[src/rtl/imem_port_arbiter.sv]
// imem_port_arbiter: arbitrates fetch and loader accesses to a single-ported instruction memory
module imem_port_arbiter #(
   parameter int          DEPTH        = 32,
   parameter int          STARVE_LIMIT = 3,
   parameter logic [31:0] OOR_DATA     = 32'h00000013
) (
   input  logic                     clk_i,
   input  logic                     reset_i,
   input  logic                     fetch_req_i,
   input  logic [31:0]              fetch_addr_i,
   output logic                     fetch_gnt_o,
   output logic                     fetch_rvalid_o,
   output logic [31:0]              fetch_rdata_o,
   input  logic                     ldr_req_i,
   input  logic                     ldr_we_i,
   input  logic [31:0]              ldr_addr_i,
   input  logic [31:0]              ldr_wdata_i,
   output logic                     ldr_gnt_o,
   output logic                     ldr_rvalid_o,
   output logic [31:0]              ldr_rdata_o,
   output logic                     mem_en_o,
   output logic                     mem_we_o,
   output logic [$clog2(DEPTH)-1:0] mem_addr_o,
   output logic [31:0]              mem_wdata_o,
   input  logic [31:0]              mem_rdata_i,
   output logic                     oor_err_o
);
   localparam int AW = $clog2(DEPTH);
   localparam int CW = $clog2(STARVE_LIMIT + 1);
   typedef enum logic {NORMAL, FORCE} state_t;
   state_t        state_q, state_d;
   logic [CW-1:0] starve_q, starve_d;
   logic [31:0]   sel_addr, rdata_now, fetch_rdata_q, ldr_rdata_q;
   logic          acc, in_range, resp_pend_q, resp_owner_q, resp_oor_q;
   logic          unused_low_bits;
   // grant selection and starvation tracking; nothing is granted while in reset
   always_comb begin
      fetch_gnt_o = 1'b0;
      ldr_gnt_o   = 1'b0;
      starve_d    = '0;
      state_d     = NORMAL;
      if (!reset_i && state_q == FORCE) begin
         ldr_gnt_o   = ldr_req_i;
         fetch_gnt_o = fetch_req_i & ~ldr_req_i;
      end else if (!reset_i) begin
         fetch_gnt_o = fetch_req_i;
         ldr_gnt_o   = ldr_req_i & ~fetch_req_i;
         starve_d    = (ldr_req_i && !ldr_gnt_o) ? starve_q + 1'b1 : '0;
         state_d     = (starve_d == CW'(STARVE_LIMIT)) ? FORCE : NORMAL;
      end
   end
   // arbitration state register
   always_ff @(posedge clk_i) begin
      if (reset_i) begin
         state_q  <= NORMAL;
         starve_q <= '0;
      end else begin
         state_q  <= state_d;
         starve_q <= starve_d;
      end
   end
   assign acc             = fetch_gnt_o | ldr_gnt_o;
   assign sel_addr        = ldr_gnt_o ? ldr_addr_i : fetch_addr_i;
   assign in_range        = {2'b00, sel_addr[31:2]} < 32'(DEPTH);
   assign unused_low_bits = ^sel_addr[1:0];
   assign mem_en_o        = acc & in_range;
   assign mem_we_o        = mem_en_o & ldr_gnt_o & ldr_we_i;
   assign mem_addr_o      = mem_en_o ? sel_addr[AW+1:2] : '0;
   assign mem_wdata_o     = reset_i ? '0 : ldr_wdata_i;
   assign oor_err_o       = acc & ~in_range;
   // remember who owns the read in flight and hold the last delivered data per owner
   always_ff @(posedge clk_i) begin
      if (reset_i) begin
         resp_pend_q   <= 1'b0;
         resp_owner_q  <= 1'b0;
         resp_oor_q    <= 1'b0;
         fetch_rdata_q <= '0;
         ldr_rdata_q   <= '0;
      end else begin
         resp_pend_q   <= acc & ~(ldr_gnt_o & ldr_we_i);
         resp_owner_q  <= ldr_gnt_o;
         resp_oor_q    <= ~in_range;
         fetch_rdata_q <= fetch_rvalid_o ? rdata_now : fetch_rdata_q;
         ldr_rdata_q   <= ldr_rvalid_o ? rdata_now : ldr_rdata_q;
      end
   end
   assign rdata_now      = resp_oor_q ? OOR_DATA : mem_rdata_i;
   assign fetch_rvalid_o = ~reset_i & resp_pend_q & ~resp_owner_q;
   assign ldr_rvalid_o   = ~reset_i & resp_pend_q & resp_owner_q;
   assign fetch_rdata_o  = reset_i ? '0 : fetch_rvalid_o ? rdata_now : fetch_rdata_q;
   assign ldr_rdata_o    = reset_i ? '0 : ldr_rvalid_o ? rdata_now : ldr_rdata_q;
endmodule

[config.mk]
export PLATFORM = asap7
export DESIGN_NAME = imem_port_arbiter
export DESIGN_NICKNAME = d
export VERILOG_FILES = /design/src/rtl/imem_port_arbiter.sv
export SDC_FILE = /design/constraint.sdc
export NUM_CORES = 1
export LEC_CHECK = 0
export ABC_AREA = 1
export BUFFER_PORTS_ARGS = -buffer_cell BUFx3_ASAP7_75t_R
export CAP_MARGIN = 15
export CELL_PAD_IN_SITES_DETAIL_PLACEMENT = 1
export CELL_PAD_IN_SITES_GLOBAL_PLACEMENT = 1
export CORE_ASPECT_RATIO = 1.25
export CORE_UTILIZATION = 35
export CORNER = TC
export CTS_CLUSTER_DIAMETER = 50
export DETAILED_ROUTE_END_ITERATION = 6
export PLACE_DENSITY_LB_ADDON = 0.1
export SLEW_MARGIN = 10
export SYNTH_ARGS = -nofsm -noshare
export SYNTH_HDL_FRONTEND = slang
export SYNTH_SLANG_ARGS = --single-unit
export TNS_END_PERCENT = 1
[constraint.sdc]
# times in ps, capacitances in fF
create_clock -name clk_i -period 680 [get_ports clk_i]
set_input_delay 68 -clock clk_i [delete_from_list [all_inputs] [get_ports clk_i]]
set_output_delay 68 -clock clk_i [all_outputs]
set_load 3 [all_outputs]
# --- Word-level counts from Yosys, hierarchy flattened ---
# Cells that the tools add are included.
totals:
  mem_bits_ro: 0
  reg_bits: 70
  output_inout_bits: 108
  wordCells: 47
  n_memories: 0
  mem_bits_rw: 0
  latchBits: 0
op_classes:
  n_lt_le_gt_ge: 1
  shift: 0
  mux: 14
  div: 0
  eq_ne: 1
  n_mul: 0
  add_sub_neg: 1
  n_bitwise: 18
  n_reduce_logical: 5
op_table:
  columns: ["op", "n"]
  rows:
  - ["32-bit two-way mux", 7]
  - ["30-bit by 6-bit < comparator with 1-bit output, second input constant", 1]
  - ["1-bit AND", 11]
  - ["1-bit NOT", 6]
  - ["1-bit two-way mux", 5]
  - ["5-bit two-way mux", 1]
  - ["2-bit by 1-bit adder with 2-bit output, second input constant", 1]
  - ["2-bit == test, second input constant", 1]
  - ["1-bit logical AND", 2]
  - ["1-bit logical NOT", 2]
  - ["2-bit two-way mux", 1]
  - ["2-bit OR reduction", 1]
  - ["1-bit OR", 1]

# --- Depth between registers and ports, before layout ---
# Gate-level depths: netlist (run 1).
logic_depth:
  depth_word: 9
  mapped_depth: 8
  depth_no_buf: 8

# --- Worst setup path after synthesis (run 1) ---
# OpenSTA, ideal clock, no wires.
synth_timing:
  kind: "input -> output"
  start: "input port ldr_req_i"
  end: "output port mem_addr_o[0]"
  setup_slack_ps: 382.7
  stages: 8
  arrival_time_ps: 229.3
  cell_sequence: "INVx3 NOR2x2 NAND2x2 NOR2x2 NAND2x2 NOR2x2 OAI21x1 NOR2x1"
synth_via:
  elab_chain_cells: 7
  word_cells_on_any_way: 11
  classes_between: "order compare: 1; mux: 5; bitwise: 5"
synth_rtl:
  columns: ["item", "line_no", "rtl"]
  rows:
  - ["from (decl)", "14", "input logic ldr_req_i,"]
  - ["1-bit AND", "47", "ldr_gnt_o = ldr_req_i & ~fetch_req_i;"]
  - ["1-bit two-way mux", "45", "end else if (!reset_i) begin"]
  - ["1-bit two-way mux", "42", "if (!reset_i && state_q == FORCE) begin"]
  - ["32-bit two-way mux", "63", "assign sel_addr = ldr_gnt_o ? ldr_addr_i : fetch_addr_i;"]
  - ["30-bit by 6-bit < comparator with 1-bit output", "64", "assign in_range = {2'b00, sel_addr[31:2]} < 32'(DEPTH);"]
  - ["1-bit AND", "66", "assign mem_en_o = acc & in_range;"]
  - ["5-bit two-way mux *", "68", "assign mem_addr_o = mem_en_o ? sel_addr[AW+1:2] : '0;"]
  - ["to (decl)", "23", "output logic [$clog2(DEPTH)-1:0] mem_addr_o,"]
# Mark *: on every way between the ends. The rest lies on a longest branch, timed or not.

# --- Final worst setup path (run 1) ---
layout_timing:
  start: "register resp_owner_q"
  end: "output port fetch_rdata_o[21]"
layout_via:
  elab_chain_cells: 4
layout_rtl:
  columns: ["item", "line_no", "rtl"]
  rows:
  - ["from (decl)", "34", "logic acc, in_range, resp_pend_q, resp_owner_q, resp_oor_q;"]
  - ["from (signal assigned)", "81", "resp_owner_q <= ldr_gnt_o;"]
  - ["1-bit NOT", "88", "assign fetch_rvalid_o = ~reset_i & resp_pend_q & ~resp_owner_q;"]
  - ["1-bit AND", "88", null]
  - ["32-bit two-way mux", "90", "assign fetch_rdata_o = reset_i ? '0 : fetch_rvalid_o ? rdata_now : fetch_rdata_q;"]
  - ["32-bit two-way mux", null, null]
  - ["to (decl)", "13", "output logic [31:0] fetch_rdata_o,"]
# No other way between the ends.

==> results of run 1 <==
[cells in the mapped netlist]
cell type,instances,area (µm²)
DFFHQNx1,70,20.41
INVx1,68,2.974
AND3x1,66,5.774
AND2x2,65,5.686
AO21x1,61,5.336
NOR2x1,38,3.324
BUFx2,28,2.041
NAND2x1,23,2.012
OA211x2,7,0.8165
AOI21x1,5,0.5832
NOR2x2,5,0.7290
NAND2x2,4,0.5832
OR3x1,2,0.1750
INVx2,1,0.05832
INVx3,1,0.07290
INVx4,1,0.08748
OAI21x1,1,0.1166
OR2x2,1,0.08748
[layout by cell type, fill, tap and decap left out, drive strengths merged]
cell type,instances
INV,75
NOR2,43
OR2,1
OA211,7
AND2,65
AND3,66
BUF,249
AOI21,5
CKINVDC,1
OR3,2
OAI21,1
DFFHQN,70
AO21,61
NAND2,27
[through the flow]
step           cell area, µm²  power [mW]
2_1_floorplan           50.87      0.1622
3_3_place_gp            72.51      0.1906
3_5_place_dp            72.51      0.1914
4_1_cts                 74.40      0.2713
5_1_grt                 74.40      0.2771
6_report                74.40      0.2690
[state kept, by name, summed over array words and instances (netlist names)]
signal,flops
fetch_rdata_q,32
ldr_rdata_q,32
starve_q,2
resp_oor_q,1
resp_owner_q,1
resp_pend_q,1
state_q,1
[cell families after synthesis]
group | count (synthesis) | share of synthesized area
buffers and inverters | 99 | 0.1029
AO/OA/AOI/OAI | 74 | 0.1347
AND/OR/NAND/NOR | 204 | 0.3611
flip-flops | 70 | 0.4013
[critical path: stages, from the launching register on]
cell      delay (ps)
DFFHQNx1          57
INVx1             11
OR3x1             27
BUFx3             44
INVx1            130
AO21x1            47
BUFx3             24
[routing by layer]
metal,track usage,wire (µm)
M7,0,0
M6,0,0
M5,0.04400,109
M4,0.05319,180
M3,0.1775,676
M2,0.1692,500
[worst min path at each step]
stage	start	cells past startpoint	endpoint	slack (ps)
2_1_floorplan	starve_q[0]$_SDFF_PP0_	1	starve_q[0]$_SDFF_PP0_	62
3_3_place_gp	starve_q[0]$_SDFF_PP0_	1	starve_q[0]$_SDFF_PP0_	63
3_5_place_dp	starve_q[0]$_SDFF_PP0_	1	starve_q[0]$_SDFF_PP0_	65
4_1_cts	ldr_we_i	3	resp_pend_q$_SDFF_PP0_	27
5_1_grt	ldr_we_i	3	resp_pend_q$_SDFF_PP0_	25
6_report	ldr_we_i	3	resp_pend_q$_SDFF_PP0_	29
[where the power goes]
group	internal [mW]	leakage, nW	total, mW	switching (mW)
sequential	0.125	15.4	0.127	0.00191
combinational	0.0326	60.0	0.0581	0.0255
clock	0.0358	2.05	0.0836	0.0478
[layout make-up]
type,count,area share
tap,98,0.03841
multi-input combinational,278,0.3390
clock inverter,5,0.009406
sequential,70,0.2743
clock buffer,11,0.01607
timing repair buffer,238,0.2798
inverter,71,0.04292
==> impl_metrics.json, run 1 <==
{
  "outcome": "completed",
  "pre_cts_ws_ps": 230.7,
  "cts_resized": 0,
  "cp_data_arrival_time_ps": 426,
  "grt_overflow_total": 0,
  "worstSetupEndpointType": "output pin",
  "syn_area_per_cell_um2": 0.1138,
  "hold_buffers": 0,
  "finalClockSkew_ps": 3.834,
  "synth_cell_types": 18,
  "syn_nets": 580,
  "finish.utilization": 0.5233,
  "min_period_ps": 494.5,
  "grt_pass1_vias": 4791,
  "timing.hold.ws_ps": 28.65,
  "finalSetupTns_ps": 0,
  "yosysSeqAreaShare": 0.4013,
  "fin_cells": 771,
  "area_growth_pct": 46.26,
  "fin_crit_sh": 0.7272,
  "ff2ff_setup_slack_ps": 328,
  "path_clk_slew_ps": 23,
  "wl_per_cell_um": 1.901,
  "clockRootBuffer": "BUFx4",
  "setup_slack_ps": 185.5,
  "finalSetupViolations": 0,
  "fmax_mhz": 2022,
  "die_y_um": 15.48,
  "route.detailed.drc": 0,
  "cts_buffer_depth": 2,
  "die_w_um": 12.78,
  "start_kind": "flip-flop",
  "num-fill-cells": 1122,
  "row_count": 49,
  "fin_nets": 801,
  "r2r_start": "resp_owner_q$_SDFF_PP0_",
  "multiInputGateArea_um2": 25.22,
  "powerDensity_nw_per_um2": 3616,
  "grt_usage": 0.09029,
  "grt_pass1_wl_um": 2304,
  "vias": 4463,
  "hold_viol": 0,
  "core_um2": 142.2,
  "drt-vias-per-instance": 5.789,
  "crit_required_ps": 612,
  "seq_area_um2": 20.41,
  "path_class": "flip-flop to output pin",
  "worst_slew_pin_slew_ps": 247.5,
  "grt_setup_unrepaired": "false",
  "ir_worst_vdd_mv": 1.342,
  "startpoint": "resp_owner_q$_SDFF_PP0_",
  "synth_area_um2": 50.87,
  "place_congestion": 0.5445,
  "htree_levels": 3,
  "first_iter_violations": 41,
  "pin_count": 241,
  "drive_gt1_frac": 0.5037,
  "port_buffers": 236,
  "crit_fanout": 36,
  "ys_warn_count": 1,
  "ys_ff_latch": 70,
  "die_area_um2": 197.9,
  "cts_made_buffers": 9,
  "post-cts-setup-buffers": 0,
  "drv_cap": 0,
  "clkLatencyLatePin_ps": 63,
  "syn_inst": 447,
  "numClockSinks": 70,
  "post-place-cells": 755,
  "min_path_type": "input pin to flip-flop",
  "ant_nets": 0,
  "relSlewSlack": 0.2266,
  "p_leak_nw": 77.50,
  "r2r_end": "fetch_rdata_q[21]$_DFF_P_",
  "start_util": 0.3578,
  "n_antenna_cell": 0,
  "final-max-slew-violation-count": 0,
  "grt_max_degree": 101,
  "firstDrtPassIters": 3,
  "cts_tree": "done",
  "r2r_cells": 5,
  "routed_wl_um": 1466,
  "cp-endpoint": "fetch_rdata_o[21]",
  "dp_hpwl_um": 1165
}
Note: power is estimated with default switching activity, not from simulation.
==> run 2, diff against run 1 <==
- CORE_UTILIZATION: 35 -> 32
- clock period: 680 -> 480 ps (I/O delays scaled with it)
==> run 2 against run 1 <==
  * Combinational power rose by 42%
  * Cell area rose by 0.76%
  * Register-to-register slack got worse by 100 ps
  * Critical path depth did not move
  * Sequential power rose by 42%
  * Critical endpoint is now fetch_rdata_o[29]
==> impl_metrics.json, run 2 (synthesized netlist as in run 1, its figures left out) <==
{
  "powerDensity_nw_per_um2": 5377,
  "stdcell_area_um2": 74.97,
  "drive_gt1_frac": 0.5059,
  "routed_wl_um": 1493,
  "finalSetupViolations": 0,
  "vias": 4427,
  "die_w_um": 13.28,
  "fin_cells": 778,
  "grt_pass1_vias": 4704,
  "layout_commonest_cell": "BUFx3",
  "grt_max_degree": 71,
  "row_count": 51,
  "outcome": "completed",
  "die_area_um2": 213.7,
  "clockRootBuffer": "BUFx4",
  "post-cts-setup-buffers": 0,
  "grt_setup_unrepaired": "false",
  "path_clk_slew_ps": 24,
  "ant_nets": 0,
  "fin_crit_sh": 0.7810,
  "min_period_ps": 374.9,
  "timing.hold.ws_ps": 8.168,
  "clkPwrFrac": 0.348,
  "fmax_mhz": 2667,
  "crit_fanout": 17,
  "layout_common_cells": "BUFx3 (241), DFFHQNx1 (70), INVx1 (68)",
  "dp_hpwl_um": 1190,
  "place_congestion": 0.5376,
  "fin_nets": 804,
  "grt_pass1_wl_um": 2339,
  "first_iter_violations": 25,
  "wl_per_cell_um": 1.919,
  "start_kind": "flip-flop",
  "grt_overflow_total": 0,
  "ir_worst_vdd_mv": 2.795,
  "cts_made_buffers": 9,
  "p_sw_frac": 0.2655,
  "cp_data_arrival_time_ps": 327,
  "route.detailed.drc": 0,
  "grt_usage": 0.08560,
  "total_power_uw": 403.1,
  "finalClockSkew_ps": 3.214,
  "pin_count": 241,
  "path_class": "flip-flop to output pin",
  "p_int_uw": 296.0,
  "htree_levels": 3,
  "relSlewSlack": 0.2373,
  "p_leak_nw": 78.65,
  "core_um2": 154.7,
  "cts_tree": "done",
  "placed_area_um2": 72.89,
  "n_antenna_cell": 0,
  "start_util": 0.3289,
  "setup_slack_ps": 105.1,
  "post-place-cells": 762,
  "seqPwrFrac": 0.448,
  "area_growth_pct": 47.38,
  "min_path_type": "input pin to flip-flop",
  "finalSetupTns_ps": 0,
  "switching_power_uw": 107.0,
  "die_y_um": 16.10,
  "drv_cap": 0,
  "drt-vias-per-instance": 5.690,
  "largestRegisters": "fetch_rdata_q: 32 flops, ldr_rdata_q: 32 flops, starve_q: 2 flops",
  "p_comb_frac": 0.205,
  "crit_required_ps": 432,
  "hold_buffers": 0,
  "firstDrtPassIters": 3,
  "worstSetupEndpointType": "output pin",
  "cts_resized": 0,
  "final-max-slew-violation-count": 0,
  "cts_buffer_depth": 2,
  "port_buffers": 236,
  "pre_cts_ws_ps": 146.1,
  "hold_viol": 0,
  "worst_slew_pin_slew_ps": 244.1,
  "numClockSinks": 70,
  "clkLatencyLatePin_ps": 62,
  "finish.utilization": 0.4847,
  "num-fill-cells": 1167
}
[run 2: worst paths after layout]
check | startpoint | endpoint | slack, ps | cells after the start
worst max-delay path | resp_owner_q$_SDFF_PP0_ | fetch_rdata_o[29] | 105 | 6
worst min-delay path | ldr_we_i | resp_pend_q$_SDFF_PP0_ | 8 | 3
worst max register to register | resp_owner_q$_SDFF_PP0_ | fetch_rdata_q[29]$_DFF_P_ | 227 | 5
worst min register to register | starve_q[0]$_SDFF_PP0_ | starve_q[0]$_SDFF_PP0_ | 64 | 1
[run 2: area by class of cell]
class	count	area [µm²]	area share
clock buffer	12	1.677	0.02236
clock inverter	4	0.4082	0.005445
multi-input combinational	278	25.22	0.3364
timing repair buffer	241	21.08	0.2812
sequential	70	20.41	0.2723
inverter	71	3.193	0.04259
tap	102	2.974	0.03967
[run 2: critical path, stage by stage, from the launching register on]
cell      delay, ps
DFFHQNx1         58
INVx1            10
OR3x1            30
INVx1            55
BUFx3            54
AO21x1           32
BUFx3            23
[run 2: routing by layer]
layer  up-vias  wire [µm]  global-route usage
M1        1842          -                   -
M2        2162        529              0.1612
M3         299        674              0.1651
M4         124        174             0.05412
M5           0        115             0.04180
M6           0          0                   0
M7           -          0                   0
[run 2: power groups by stage]
stage	combinational, mW	sequential [mW]	clock (mW)
after floorplan	0.0432	0.187	0
after global placement	0.0825	0.188	0
after detailed placement	0.0834	0.188	0
after CTS	0.0836	0.181	0.143
after global routing	0.0862	0.181	0.148
final	0.0825	0.180	0.140
==> run 3, diff against run 2 <==
- clock period: 480 -> 365 ps (I/O delays scaled with it)
==> run 3 against run 2 <==
  * Die area did not move
  * Setup slack got worse by 87 ps
  * Sequential power rose by 32%
  * Sequential share of layout area fell by 0.41 points
  * Critical path depth rose by 1
  * Worst hold slack improved by 2.9 ps
  * Global-route usage rose by 0.095 points
  * Non-clock buffer count rose by 7
  * Clock power rose by 49%
  * Routed wire length rose by 0.87%
  * Register-to-register slack got worse by 99 ps
  * Largest power group unchanged
==> impl_metrics.json, run 3 (synthesized netlist as in run 1, its figures left out) <==
{
  "outcome": "completed",
  "dr_wl_m3_um": 678,
  "ff2ff_setup_slack_ps": 128,
  "routed_wl_um": 1506,
  "die_area_um2": 213.7,
  "route.detailed.drc": 0,
  "r2r_start": "resp_owner_q$_SDFF_PP0_",
  "min_to": "resp_owner_q$_SDFF_PP0_",
  "fmax_mhz": 2885,
  "finalSetupTns_ps": 0,
  "core_um2": 154.7,
  "die_w_um": 13.28,
  "finish.utilization": 0.4921,
  "worstSetupEndpointType": "output pin",
  "grt_pass1_vias": 4780,
  "clkLatencyLatePin_ps": 63,
  "htree_levels": 3,
  "num-fill-cells": 1149,
  "timing.critical_path.buf_inv": 5,
  "fin_nets": 811,
  "final-max-slew-violation-count": 0,
  "grt_max_degree": 69,
  "die_y_um": 16.10,
  "drv_cap": 0,
  "drive_gt1_frac": 0.5103,
  "start_util": 0.3289,
  "worst_slew_pin_slew_ps": 144.7,
  "start_kind": "flip-flop",
  "grt_pass1_wl_um": 2356,
  "cts_made_buffers": 9,
  "grt_usage": 0.08655,
  "wl_per_cell_um": 1.921,
  "port_buffers": 236,
  "grt_busiest_layer": "M2",
  "ant_nets": 0,
  "cp_data_arrival_time_ps": 310,
  "area_growth_pct": 49.61,
  "p_leak_nw": 80.85,
  "row_count": 51,
  "path_clk_slew_ps": 22,
  "clockRootBuffer": "BUFx4",
  "cts_buffer_depth": 2,
  "layout_common_cells": "BUFx3 (241), DFFHQNx1 (70), INVx1 (68)",
  "min_path_type": "input pin to flip-flop",
  "m2Wirelength_um": 542,
  "drt-vias-per-instance": 5.708,
  "fin_crit_sh": 0.9497,
  "crit_chain": "INVx1, OR3x1, BUFx6f, INVx1, BUFx4f, AO21x1, BUFx3",
  "place_congestion": 0.5336,
  "vias": 4475,
  "relSlewSlack": 0.5479,
  "hold_viol": 0,
  "layout_commonest_cell": "BUFx3",
  "max_stage_delay_ps": 57,
  "min_period_ps": 346.6,
  "grt_use_m2": 0.1666,
  "use_m3": 0.1658,
  "path_class": "flip-flop to output pin",
  "finalSetupViolations": 0,
  "firstDrtPassIters": 2,
  "wl_m4_um": 167,
  "grt_overflow_total": 0,
  "timing.hold.ws_ps": 11.10,
  "slowest_stage": "DFFHQNx1",
  "hold_depth": 3,
  "fin_cells": 784,
  "crit_top_cell": "INVx1",
  "n_antenna_cell": 0,
  "pin_count": 241,
  "crit_required_ps": 329,
  "grtUsagem4": 0.05190,
  "grt_setup_unrepaired": "false",
  "min_from": "fetch_req_i",
  "crit_family": "buffers and inverters",
  "powerDensity_nw_per_um2": 7294,
  "ir_worst_vdd_mv": 3.684,
  "r2r_cells": 6,
  "dp_hpwl_um": 1206,
  "crit_fanout": 36,
  "cts_tree": "done",
  "first_iter_violations": 40,
  "r2r_end": "fetch_rdata_q[29]$_DFF_P_",
  "finalClockSkew_ps": 3.506,
  "largestRegisters": "fetch_rdata_q: 32 flops, ldr_rdata_q: 32 flops, starve_q: 2 flops",
  "numClockSinks": 70,
  "post-place-cells": 766
}
[run 3: cell count changes in the layout (fill, tap and decap cells not counted), sizes merged]
cell and delta:
BUF +8, INV -2
[run 3: worst max path at each step]
stage | end | startpoint | slack, ps | depth (start not counted)
6_report | fetch_rdata_o[29] | resp_owner_q$_SDFF_PP0_ | 18 | 7
5_1_grt | fetch_rdata_o[29] | resp_owner_q$_SDFF_PP0_ | 0.9 | 7
4_1_cts | mem_addr_o[3] | state_q$_SDFF_PP0_ | 4 | 8
3_5_place_dp | mem_addr_o[0] | reset_i | 62 | 10
3_3_place_gp | mem_addr_o[2] | reset_i | 65 | 10
2_1_floorplan | mem_addr_o[0] | state_q$_SDFF_PP0_ | 107 | 7
[run 3: timing repair]
action | CTS | global route
setup endpoints to repair | 0 | 10
setup buffers | 0 | 1
resized for setup | 0 | 1
hold buffers | 2 | 0
hold endpoints to repair | 2 | 0
[run 3: final cells by class]
| type | instances | area [µm²] | area share |
|---|---|---|---|
| multi-input combinational | 278 | 25.22 | 0.3314 |
| timing repair buffer | 248 | 21.93 | 0.2881 |
| sequential | 70 | 20.41 | 0.2682 |
| inverter | 71 | 3.193 | 0.04195 |
| tap | 102 | 2.974 | 0.03908 |
| clock buffer | 13 | 2.202 | 0.02893 |
| clock inverter | 2 | 0.1750 | 0.002299 |
[run 3: report_power, final]
group / internal (mW) / switching (mW)
Clock: 0.124 / 0.0835
Combinational: 0.0620 / 0.0486
Sequential: 0.234 / 0.00287
[run 3: routing by layer]
metal,part of all wire,up-vias
M1,-,1855
M2,0.36,2185
M3,0.45,311
M4,0.11,124
M5,0.078,0
M6,0,0
M7,0,-
[run 3: worst min-delay path: stages]
cell and delay [ps]:
BUFx3 15, AND2x2 25, NOR2x1 12
[run 3: per-stage QoR]
stage,area [µm²],power (mW),worst slack [ps]
2_1_floorplan,50.87,0.3022,106.7
4_1_cts,75.93,0.5594,3.749
6_report,76.11,0.5551,18.37
5_1_grt,76.11,0.5706,0.8906
3_3_place_gp,73.41,0.3565,64.64
3_5_place_dp,73.41,0.3578,61.73
